--- src/rtl/game_flow_ctrl.sv ---
// Game sequencer for the plane-war design: IDLE/PLAY/PAUSE/OVER state machine,
// lives/score bookkeeping, invulnerability and game-over hold timers.
// Per-pixel crash strobes are folded into at most one life/score event per
// frame, evaluated on the falling edge of v_sync.
module game_flow_ctrl #(
  parameter int LIVES_INIT       = 3,
  parameter int LIVES_W          = 3,
  parameter int SCORE_W          = 14,
  parameter int SCORE_PER_HIT    = 1,
  parameter int INVULN_FRAMES    = 60,
  parameter int OVER_HOLD_FRAMES = 120
) (
  input  logic               clk,
  input  logic               rst,
  input  logic               v_sync_i,
  input  logic               start_i,
  input  logic               pause_i,
  input  logic               crash_me_enemy_i,
  input  logic               crash_enemy_bullet_i,
  output logic [1:0]         game_status_o,
  output logic               gamestart_o,
  output logic               gameover_o,
  output logic               run_en_o,
  output logic               invuln_o,
  output logic [LIVES_W-1:0] lives_o,
  output logic [SCORE_W-1:0] score_o
);

  // state    | meaning
  // ST_IDLE  | waiting for the first start press
  // ST_PLAY  | game running, objects move, crashes counted per frame
  // ST_PAUSE | everything frozen until the next pause press
  // ST_OVER  | final lives/score shown; start accepted once hold reaches 0
  typedef enum logic [1:0] {
    ST_IDLE  = 2'd0,
    ST_PLAY  = 2'd1,
    ST_PAUSE = 2'd2,
    ST_OVER  = 2'd3
  } state_t;

  localparam logic [SCORE_W-1:0] SCORE_MAX = {SCORE_W{1'b1}};
  localparam logic [SCORE_W:0]   SCORE_INC = (SCORE_W+1)'(SCORE_PER_HIT);

  state_t               state_q, state_d;
  logic [LIVES_W-1:0]   lives_q, lives_d;
  logic [SCORE_W-1:0]   score_q, score_d;
  logic [7:0]           invuln_q, invuln_d;
  logic [7:0]           hold_q, hold_d;
  logic                 hit_q, hit_d;
  logic                 kill_q, kill_d;
  logic                 vs_prev_q, vs_prev_d;
  logic                 start_prev_q, start_prev_d;
  logic                 pause_prev_q, pause_prev_d;
  logic                 gamestart_q, gamestart_d;
  logic                 gameover_q, gameover_d;

  logic                 tick;
  logic                 start_edge;
  logic                 pause_edge;
  logic                 life_lost;
  logic                 game_end;
  logic                 restart;
  logic [SCORE_W:0]     score_sum;

  // Edge detection and derived per-cycle events
  always_comb begin
    tick       = vs_prev_q & ~v_sync_i;
    start_edge = start_i & ~start_prev_q;
    pause_edge = pause_i & ~pause_prev_q;
    life_lost  = (state_q == ST_PLAY) && tick && hit_q && (invuln_q == 8'd0);
    // Lives never reach 0 while playing, so losing one at 1 ends the game.
    game_end   = life_lost && (lives_q == LIVES_W'(1));
    restart    = start_edge && ((state_q == ST_IDLE) ||
                                ((state_q == ST_OVER) && (hold_q == 8'd0)));
    score_sum  = {1'b0, score_q} + SCORE_INC;
  end

  // State register and all datapath flops
  always_ff @(posedge clk or negedge rst) begin
    if (!rst) begin
      state_q      <= ST_IDLE;
      lives_q      <= LIVES_W'(LIVES_INIT);
      score_q      <= '0;
      invuln_q     <= 8'd0;
      hold_q       <= 8'd0;
      hit_q        <= 1'b0;
      kill_q       <= 1'b0;
      vs_prev_q    <= 1'b0;
      start_prev_q <= 1'b1;
      pause_prev_q <= 1'b1;
      gamestart_q  <= 1'b0;
      gameover_q   <= 1'b0;
    end else begin
      state_q      <= state_d;
      lives_q      <= lives_d;
      score_q      <= score_d;
      invuln_q     <= invuln_d;
      hold_q       <= hold_d;
      hit_q        <= hit_d;
      kill_q       <= kill_d;
      vs_prev_q    <= vs_prev_d;
      start_prev_q <= start_prev_d;
      pause_prev_q <= pause_prev_d;
      gamestart_q  <= gamestart_d;
      gameover_q   <= gameover_d;
    end
  end

  // Next-state decode; a game-ending tick outranks a simultaneous pause press
  always_comb begin
    state_d = state_q;
    case (state_q)
      ST_IDLE:  if (start_edge) state_d = ST_PLAY;
      ST_PLAY: begin
        if (game_end)        state_d = ST_OVER;
        else if (pause_edge) state_d = ST_PAUSE;
      end
      ST_PAUSE: if (pause_edge) state_d = ST_PLAY;
      ST_OVER:  if (restart) state_d = ST_PLAY;
      default:  state_d = ST_IDLE;
    endcase
  end

  // Counters, crash latches and pulse generation
  always_comb begin
    lives_d      = lives_q;
    score_d      = score_q;
    invuln_d     = invuln_q;
    hold_d       = hold_q;
    hit_d        = 1'b0;
    kill_d       = 1'b0;
    vs_prev_d    = v_sync_i;
    start_prev_d = start_i;
    pause_prev_d = pause_i;
    gamestart_d  = restart;
    gameover_d   = game_end;

    // A strobe landing on the tick cycle belongs to the next frame.
    if (state_q == ST_PLAY) begin
      hit_d  = (tick ? 1'b0 : hit_q)  | crash_me_enemy_i;
      kill_d = (tick ? 1'b0 : kill_q) | crash_enemy_bullet_i;
    end

    if (restart) begin
      lives_d  = LIVES_W'(LIVES_INIT);
      score_d  = '0;
      invuln_d = 8'd0;
    end

    if ((state_q == ST_PLAY) && tick) begin
      if (kill_q) begin
        score_d = (score_sum > {1'b0, SCORE_MAX}) ? SCORE_MAX : score_sum[SCORE_W-1:0];
      end
      if (life_lost) begin
        lives_d = lives_q - LIVES_W'(1);
        if (game_end) hold_d = 8'(OVER_HOLD_FRAMES);
        else          invuln_d = 8'(INVULN_FRAMES);
      end else if (invuln_q != 8'd0) begin
        invuln_d = invuln_q - 8'd1;
      end
    end

    if ((state_q == ST_OVER) && tick && (hold_q != 8'd0)) begin
      hold_d = hold_q - 8'd1;
    end
  end

  // Outputs decoded purely from registers
  always_comb begin
    game_status_o = state_q;
    run_en_o      = (state_q == ST_PLAY);
    invuln_o      = (state_q == ST_PLAY) && (invuln_q != 8'd0);
    gamestart_o   = gamestart_q;
    gameover_o    = gameover_q;
    lives_o       = lives_q;
    score_o       = score_q;
  end

endmodule

--- config.mk ---
export PLATFORM = ihp-sg13g2
export DESIGN_NAME = game_flow_ctrl
export DESIGN_NICKNAME = d
export VERILOG_FILES = /design/src/rtl/game_flow_ctrl.sv
export SDC_FILE = /design/constraint.sdc
export NUM_CORES = 1
export LEC_CHECK = 0
export BUFFER_PORTS_ARGS = -buffer_cell sg13g2_buf_1
export CORE_MARGIN = 22
export CORE_UTILIZATION = 35
export CTS_CLUSTER_SIZE = 5
export DETAILED_ROUTE_END_ITERATION = 12
export HOLD_SLACK_MARGIN = 0.03
export PLACE_DENSITY = 0.56
export REMOVE_ABC_BUFFERS = 1
export SETUP_SLACK_MARGIN = 0.5
export SYNTH_ARGS = -nofsm -noshare
export SYNTH_HDL_FRONTEND = slang
export SYNTH_SLANG_ARGS = --single-unit
--- constraint.sdc ---
create_clock -name clk -period 1.3 [get_ports clk]
set_input_delay 0.13 -clock clk [delete_from_list [all_inputs] [get_ports clk]]
set_output_delay 0.13 -clock clk [all_outputs]
set_load 0.05 [all_outputs]
# Word-level counts from Yosys, hierarchy flattened
# Index checks and enable logic that the tools add are counted.
dict set report op_classes {
  addsub 4
  n_lt_le_gt_ge 1
  eq_ne 8
  muxes 26
  bitwise 8
  reduce_logical 20
}
# operator n
set ops {}
lappend ops {{$mux 8} 9}
lappend ops {{$mux 14} 4}
lappend ops {{$logic_not 8->1} 2}
lappend ops {{$reduce_bool 8->1} 2}
lappend ops {{$sub 8x1->8 const B} 2}
lappend ops {{$add 14x1->15 const B} 1}
lappend ops {{$gt 15x14->1 const B} 1}
lappend ops {{$mux 2} 5}
lappend ops {{$logic_and 1x1->1} 9}
lappend ops {{$mux 3} 3}
lappend ops {{$pmux 2 s4} 1}
lappend ops {{$ne 2x2->1 const B} 3}
lappend ops {{$reduce_bool 2->1} 3}
lappend ops {{$eq 2x2->1 const B} 2}
lappend ops {{$mux 1} 4}
lappend ops {{$reduce_and 4->1} 1}
lappend ops {{$and 1x1->1} 3}
lappend ops {{$eq 3x1->1 const B} 1}
lappend ops {{$ne 3x1->1 const B} 1}
lappend ops {{$not 1->1} 3}
lappend ops {{$reduce_and 3->1} 1}
lappend ops {{$sub 3x1->3 const B} 1}
lappend ops {{$eq 2x1->1 const B} 1}
lappend ops {{$logic_not 2->1} 1}
lappend ops {{2 further kinds} 3}
dict set report totals {
  register_bits 42
  in_bits 7
  output_inout_bits 23
  word_cells 79
}

# Depth between registers and ports, before layout
# Gate-level depths: netlist of run 1.
dict set report logic_depth {
  word_depth 10
  mapped_depth 7
  ltp_nobuf 6
}

# Worst setup path before layout of run 1
# OpenSTA, ideal clock, no wires.
dict set report synth_path {
  kind {flip-flop to flip-flop}
  startpoint {register state_q[1] (netlist: game_status_o[1])}
  endpoint {register score_q[12] (netlist: score_o[12])}
  setup_time_ps 119
  arrival_ps 1249
  t_required_ps 1181
  setup_slack_ps -68
  path_stages_with_launch 8
  path_buffers 1
  synth_period_minus_slack_ps 1368
  cell_sequence {dfrbpq_1 > nand2b_2 > inv_2 > nand3_1 > buf_2 > nor3_2 > nand4_1 > nor2b_1}
}
dict set report synth_between {
  word_cells_on_any_way 10
  cone_classes {eq/ne (2); mux (3); reduce/logical (5)}
}
# element line
set synth_rtl {}
lappend synth_rtl {{start, declared} 44} ;# state_t state_q, state_d;
lappend synth_rtl {{start signal, assigned} 94} ;# state_q <= state_d;
lappend synth_rtl {{$eq 2x1->1} -}
lappend synth_rtl {{via run_en_o} 23} ;# output logic run_en_o,
lappend synth_rtl {{$logic_and 1x1->1} 150} ;# if ((state_q == ST_PLAY) && tick) begin
lappend synth_rtl {{$mux 14} 150}
lappend synth_rtl {{via score_d[12]} 46} ;# logic [SCORE_W-1:0] score_q, score_d;
lappend synth_rtl {{end signal, assigned} 96} ;# score_q <= score_d;
lappend synth_rtl {{end, declared} 46}
# The timed path passes the listed nets, and every way through them passes these cells.
# A chain may end at the register's enable or synchronous reset.

# Worst setup path in the final report of run 1
dict set report layout_path {
  startpoint {register state_q[1] (netlist: game_status_o[1])}
  endpoint {register score_q[8] (netlist: score_o[8])}
}
dict set report layout_between {
  elab_chain_cells 7
  word_cells_on_any_way 10
  cone_classes {eq/ne (2); mux (3); reduce/logical (5)}
}
# element line
set layout_lines {}
lappend layout_lines {{$eq 2x2->1} 74} ;# ((state_q == ST_OVER) && (hold_q == 8'd0)));
lappend layout_lines {{$logic_and 1x1->1} 74}
lappend layout_lines {{$logic_or 1x1->1} 73} ;# restart = start_edge && ((state_q == ST_IDLE) ||
lappend layout_lines {{$logic_and 1x1->1} 73}
lappend layout_lines {{$mux 14} 144} ;# if (restart) begin
lappend layout_lines {{$mux 14} 151} ;# if (kill_q) begin
lappend layout_lines {{$mux 14 (*)} 150}
lappend layout_lines {{via score_d[8]} 46}
# Mark *: on every way through the listed nets, which the timed path passes. The rest lies on a longest branch.

==> metrics, run 1 <==
top cells by area, synth dfrbpq_1 54%, a21oi_1 5.5%, nor2_1 3.8%, nor3_1 3.1%, and3_1 2.7%; max-fanout violation count 0; syn_area_per_cell 17.4 um2; final clock skew 0.00626 ns; post-place setup slack 0.0244 ns; Hold Path Stages 2; synthesized cell area 3820 um2; Top Ports 30; cell area after layout 5440 um2; latest clock arrival within the worst-skew pair 0.23 ns; Die ar. 22100 um2; Initial Util 0.360; die height 149 um; final worst path period need 1.21 ns; max-slew violations 0; area leader, netlist dfrbpq_1; Hold Crit Class in -> reg; ys flop type dfrbpq_1; Rel. slew slack 0.908; Post-Syn Instances 220; CTS root buf buf_4; final worst-path cycle share 0.929; Register-to-Register Path Depth 8; Worst VDD drop 8.62 mV; total of max-cap violations 0; CTS tree done; R2R Setup Slk 0.09 ns; worst path required time 1.42 ns; num rows 27; WHS 0.0508 ns; Total Routing Usage GR 0.0485; H-tree levels 3; crit path capture type register; Num CTS Buffers 9; Hold Fails Final Rpt 0; Ys Warns 1; Final Net Count 338; largest net degree at the start of global routing 9; first-pass GRT wire length 11800 um; Core Box Area 10600 um2; critical path fanouts, max 7; ANT nets after route 0; R2R Path End score_o[8]; CTS Buffer Depth 2; Pre-antenna DRT Iters 4; Area Overhead vs Synth 42.2%; vias in the first global route 1900; Tapcells 0; post-DP HPWL 5330 um; Final setup viols 0; DR vias/cell 6.04; DRT iter0 DRCs 118; RSZ-0062 raised after global routing true; post-synthesis sequential area ratio 0.538; FF+latch count, synth 42; Least-Margin Pin Slew 0.231 ns; DR DRC count 0; pwr dens 812 nW/um2; critical path type reg -> reg; number of diodes 0; Hold Path End pause_prev_q; share of layout cells above drive strength 1 0.334; Leakage Power 364 nW; gr ovfl total 0; via count 2022; die width 149 um; Final GP Congestion 0.503; status finished clean; DP Area 4130 um2; Worst Hold Launch pause_i; count of buffers from port buffering 29; Post-Route WL 8220 um; CP arrival 1.33 ns; Max Freq 828 MHz; # clock sinks 42; Worst-path clk slew 0.05 ns; WL/cell 24.5 um; Worst Setup Start Kind register; worst setup slack after layout 0.0924 ns; RR Startpoint game_status_o[1]; antenna violations before repair 0; Synth cell types 35; share of the synthesized area in the top cell type 0.538
[how the worst max path moves through the flow]
stage,start,slack [ns],cells past startpoint,end
floorplan,game_status_o[1],-0.16,6,score_o[10]
global placement,invuln_q[0],0.05,5,hold_q[0]
detailed placement,invuln_q[0],0.02,5,hold_q[6]
CTS,invuln_q[0],0.14,6,hold_q[6]
global route,hold_q[1],0.02,7,score_o[8]
finish,game_status_o[1],0.09,8,score_o[8]
[routing by layer]
| layer | GRT usage | vias up | wire length, um |
|---|---|---|---|
| Metal3 | 0.0721 | 57 | 3290 |
| Metal4 | 0 | 0 | 246 |
| Metal2 | 0.129 | 919 | 4680 |
| Metal1 | - | 1046 | - |
| Metal5 | 0 | - | 0 |
[through the flow]
step	utilization	std cells	TNS (ns)	total power, W
after CTS	0.459	312	0	0.00415
after global placement	0.389	266	0	0.00318
after global routing	0.512	335	0	0.00460
after detailed placement	0.389	266	0	0.00318
final	0.512	335	0	0.00442
after floorplan	-	215	-1.23	0.00290
[kinds of logic after synthesis]
group / synth area share
xor+xnor: 0.0152
buf+inv: 0.0437
simple gates: 0.281
compound gates: 0.102
mux: 0.0195
flops: 0.538
[where the power goes]
part	switching, W	internal [W]
Clock	0.000307	0.000268
Sequential	0.000170	0.00213
Combinational	0.000727	0.000812
Total	0.00120	0.00321
[timing repair]
action,4_1_cts,5_1_grt
hold endpoints to repair,2,0
hold buffers,2,0
gates resized for setup,65,58
setup endpoints to repair,57,52
setup buffers,29,23
pin swaps,19,31
[flip-flops by register name, indices dropped and copies added, names as in the netlist, 2 cells and up]
name	count
hold_q	8
score_o	14
invuln_q	8
game_status_o	2
lives_o	3
[final cells by class]
type | instances | area (um2)
Fill cell | 608 | 5190
Timing Repair Buffer | 105 | 1340
Clock inverter | 6 | 32.7
Clock buffer | 9 | 131
Inverter | 17 | 129
Multi-Input combinational cell | 156 | 1720
Sequential cell | 42 | 2080
[layout by cell type, fill, tap and decap left out, drive strengths merged]
master	Yosys	final
a21o	1	1
inv	17	23
nor3	14	14
and3	8	8
nor4	4	4
nand2	12	12
xor2	1	1
dlygate4sd3	0	2
nand3b	2	2
o21ai	8	8
and2	11	11
nand2b	4	4
nand4	7	7
xnor2	3	3
buf	5	112
and4	6	6
dfrbpq	42	42
a221oi	3	3
or2	2	2
mux2	4	4
a21oi	23	23
nor2b	5	5
nor2	22	22
or3	1	1
a22oi	5	5
nand3	9	9
or4	1	1
[Yosys cell counts, drive strengths merged, types with 2 or more instances]
master  number
and4         6
and2        11
nor2        22
nand4        7
nand3        9
nor3        14
and3         8
nor4         4
or2          2
mux2         4
o21ai        8
nand3b       2
buf          5
nand2       12
a21oi       23
nor2b        5
a22oi        5
xnor2        3
a221oi       3
inv         17
nand2b       4
dfrbpq      42
[worst max-delay path: stages, from the launching register on]
cell and delay (ns):
dfrbpq_2 0.21, buf_1 0.07, and2_1 0.13, nand4_1 0.22
and2_2 0.18, buf_8 0.10, inv_16 0.04, a21oi_1 0.03
mux2_1 0.12
Note: power is estimated with default switching activity, not from simulation.
==> run 2, diff against run 1 <==
Settings changed: REMOVE_ABC_BUFFERS 1 to default.
==> metrics, run 2 (synthesis gave the netlist of run 1 again) <==
# clock sinks 42; worst setup slack after layout 0.0734 ns; critical path fanouts, max 2; via count 1996; Max Freq 815 MHz; CTS tree done; DR vias/cell 5.87; count of buffers from port buffering 29; Num CTS Buffers 9; Hold Path End pause_prev_q; Total Routing Usage GR 0.0510; post-DP HPWL 5290 um; crit-path max cell delay 0.20 ns; Worst-path clk slew 0.05 ns; WHS 0.0499 ns; die width 149 um; Die ar. 22100 um2; Initial Util 0.360; Leakage Power 361 nW; num rows 27; most used cell, CP buf_1; DRT iter0 DRCs 75; Final Net Count 342; first-pass GRT wire length 12200 um; Register-to-Register Path Depth 12; share of layout cells above drive strength 1 0.371; Rel. slew slack 0.910; CTS root buf buf_4; Hold Crit Class in -> reg; total of max-cap violations 0; R2R Setup Slk 0.07 ns; final worst-path cycle share 0.944; Core Box Area 10600 um2; max-slew violations 0; post-place setup slack 0.0943 ns; cell area after layout 5550 um2; RSZ-0062 raised after global routing true; Hold Fails Final Rpt 0; R2R Path End invuln_q[4]; RR Startpoint invuln_q[0]; CP Buf/Inv Count 8; critical path type reg -> reg; latest clock arrival within the worst-skew pair 0.24 ns; antenna violations before repair 0; worst path required time 1.41 ns; most frequent cells in the layout 55 x buf_1, 25 x buf_8, 23 x dfrbpq_2; DR DRC count 0; gr ovfl total 0; Worst Hold Launch pause_i; WL/cell 25.1 um; critical-path cell list nor4_2, buf_1, buf_1, buf_1, buf_1, buf_1, buf_1, buf_1, buf_2, nor2_2, o21ai_1, nand3_1; commonest non-fill, non-tap cell in the layout buf_1; final worst path period need 1.23 ns; vias in the first global route 1956; net count after synthesis 227; slowest CP cell dfrbpq_2; crit path capture type register; largest net degree at the start of global routing 9; fin util 0.522; Worst Setup Start Kind register; status finished clean; Hold Path Stages 2; top cell family by delay on the critical path buffers and inverters; Final GP Congestion 0.504; Worst VDD drop 8.54 mV; max reg flops 14; H-tree levels 3; Post-Route WL 8530 um; number of diodes 0; final clock skew 0.00663 ns; CP arrival 1.34 ns; Top Ports 30; pwr dens 818 nW/um2; Tapcells 0; CTS Buffer Depth 2; Final setup viols 0; max-fanout violation count 0; Pre-antenna DRT Iters 4; DP Area 4210 um2; ANT nets after route 0; Final TNS setup 0 ns; Area Overhead vs Synth 45.1%; Least-Margin Pin Slew 0.225 ns; die height 149 um
[run 2: changes by cell type in the layout (fill, tap and decap cells not counted), moves of 2 or more]
cell and delta:
a21oi_1 -2, a21oi_2 +2, and3_1 +2, and3_2 -2
buf_8 +5, dfrbpq_1 -10, dfrbpq_2 +10, inv_2 -3
inv_4 +2
[run 2: repair_timing]
action / CTS / global route
endpoints found under the setup margin: 55 / 52
hold buffers: 2 / 0
endpoints found under the hold margin: 2 / 0
setup buffers: 44 / 14
pin swaps: 24 / 26
resized for setup: 72 / 60
[run 2: stage by stage]
| step | power [W] | std cells |
|---|---|---|
| final | 0.00454 | 340 |
| after detailed placement | 0.00321 | 264 |
| after floorplan | 0.00296 | 220 |
| after global placement | 0.00320 | 264 |
| after global routing | 0.00473 | 340 |
| after CTS | 0.00424 | 326 |
[run 2: how the worst max path moves through the flow]
| stage | start | end | slack (ns) | cells after the start |
|---|---|---|---|---|
| 4_1_cts | invuln_q[3] | hold_q[2] | 0.12 | 7 |
| 5_1_grt | invuln_q[3] | invuln_q[4] | 0.008 | 12 |
| 2_1_floorplan | game_status_o[1] | score_o[12] | 0.08 | 7 |
| 3_5_place_dp | hold_q[5] | score_o[12] | 0.09 | 6 |
| 6_report | invuln_q[0] | invuln_q[4] | 0.07 | 12 |
| 3_3_place_gp | invuln_q[0] | game_status_o[1] | 0.11 | 6 |
[run 2: worst reg2reg max path, delay by kind of cell, from the launching register on]
kind / cells / stage delay (ns)
flops: 1 / 0.20
buf+inv: 8 / 0.55
compound gates: 1 / 0.10
simple gates: 3 / 0.26
[run 2: report_power, final]
part           internal (W)  switching [W]  total, W
sequential          0.00215       0.000157   0.00230
combinational      0.000886       0.000747   0.00163
clock              0.000277       0.000327  0.000604
total               0.00331        0.00123   0.00454
[run 2: per-layer routing]
layer,up-vias,GRT usage,wire [um]
Metal1,1055,-,-
Metal2,914,0.130,4820
Metal3,27,0.0805,3620
Metal4,0,0,89
Metal5,-,0,0
[run 2: area by class of cell]
cell class	instances	area, um2
Multi-Input combinational cell	156	1740
Timing Repair Buffer	109	1420
Clock inverter	6	32.7
Sequential cell	42	2100
Inverter	17	118
Clock buffer	10	138
Fill cell	600	5080
==> run 3, diff against run 2 <==
Settings changed: PLACE_DENSITY 0.56 to 0.58.
Clock period 1.3 ns to 1 ns, I/O delays scaled along.
==> metrics, run 3 (synthesis gave the netlist of run 1 again) <==
status finished with violations; failing checks setup timing; max-slew violations 0; worst setup slack after layout -0.201 ns; Core Box Area 10600 um2; latest clock arrival within the worst-skew pair 0.23 ns; net count after synthesis 227; share of layout cells above drive strength 1 0.381; multi-input logic area 1760 um2; Hold Path Stages 2; critical-path cell list nor4_2, nor2b_2, buf_1, buf_1, buf_1, buf_1, nor2_1, or2_1, a21o_1; Final GP Congestion 0.482; CP arrival 1.32 ns; post-DP HPWL 6200 um; Rel. slew slack 0.908; RSZ-0062 raised after global routing true; Worst VDD drop 10.5 mV; slowest CP cell dfrbpq_2; Worst Setup Start Kind register; WL/cell 23.8 um; total of max-cap violations 0; DR vias/cell 5.58; ANT nets after route 0; largest net degree at the start of global routing 9; pwr dens 947 nW/um2; CTS tree done; max reg flops 14; Pre-antenna DRT Iters 4; R2R Setup Slk -0.20 ns; # clock sinks 42; die height 149 um; Initial Util 0.360; Top Ports 30; antenna violations before repair 0; via count 2198; worst path required time 1.12 ns; Total Routing Usage GR 0.0584; CP endpoint invuln_q[5]; critical path type reg -> reg; first-pass GRT wire length 14100 um; H-tree levels 3; Worst Hold Launch v_sync_i; Least-Margin Pin Slew 0.231 ns; Die ar. 22100 um2; die width 149 um; Max Freq 833 MHz; critical path fanouts, max 2; Leakage Power 327 nW; Final setup viols 39; Hold Crit Class in -> reg; post-place setup slack -0.0990 ns; num rows 27; gr ovfl total 0; Post-Route WL 9360 um; Area Overhead vs Synth 71.3%; RR Startpoint invuln_q[2]; crit path capture type register; Hold Fails Final Rpt 0; fin util 0.616; Register-to-Register Path Depth 9; FF/Latch Area 2090 um2; DRT iter0 DRCs 127; CTS Buffer Depth 2; final clock skew 0.00601 ns; WHS 0.0431 ns; Final Power 0.00621 W; crit-path max cell delay 0.19 ns; Worst-path clk slew 0.05 ns; Final Net Count 396; max-fanout violation count 0; Worst Setup SP invuln_q[2]; number of diodes 0; CTS root buf buf_4; Num CTS Buffers 9; most frequent cells in the layout 87 x buf_1, 35 x buf_8, 23 x dfrbpq_1, 23 x buf_2, 19 x dfrbpq_2; final worst path period need 1.20 ns; Tapcells 0; count of buffers from port buffering 29; commonest non-fill, non-tap cell in the layout buf_1; final worst-path cycle share 1.20; fillers 524; DR DRC count 0; most used cell, CP buf_1; R2R Path End invuln_q[5]; vias in the first global route 2224
## run 3: where the power goes
part | internal [W] | total, W | switching [W]
Sequential | 0.00278 | 0.00292 | 0.000148
Combinational | 0.00138 | 0.00251 | 0.00113
Clock | 0.000360 | 0.000770 | 0.000410
Total | 0.00452 | 0.00621 | 0.00169
## run 3: final cells by class
type                       instances  share of cell area
clock inverter                     6             0.00499
inverter                          17              0.0188
sequential                        42               0.319
timing repair buffer             163               0.367
clock buffer                      10              0.0211
multi-input combinational        156               0.269
## run 3: per-layer routing
metal | wire [um] | vias up | global-route usage
Metal1 | - | 1162 | -
Metal2 | 5510 | 1000 | 0.161
Metal3 | 3670 | 36 | 0.0826
Metal4 | 184 | 0 | 0
Metal5 | 0 | - | 0
## run 3: what timing repair did
action,4_1_cts,5_1_grt
setup buffers,27,12
pin swaps,14,19
cloned,0,0
endpoints found under the setup margin,62,62
hold endpoints to repair,3,2
gates resized for setup,146,32
hold buffers,2,1
## run 3: critical path: cells and delay by family, from the launching register on
kind,cells,cell delay [ns]
AOI/OAI and AO/OA,1,0.12
buffers and inverters,4,0.31
DFF,1,0.19
and+or+nand+nor,4,0.48
## run 3: how the worst min path moves through the flow
stage                         to  slack (ns)
CTS                        hit_q        0.03
floorplan              vs_prev_q        0.13
finish                 vs_prev_q        0.04
global route              kill_q        0.02
detailed placement  start_prev_q        0.23
global placement    start_prev_q        0.23
## run 3: stage by stage
step,area [um2],setup TNS [ns],std cells
after global routing,6550,-6.56,394
after detailed placement,4770,-1.97,336
after CTS,6240,-3.47,381
after global placement,4770,-1.46,336
after floorplan,3930,-3.29,220
final,6550,-4.14,394
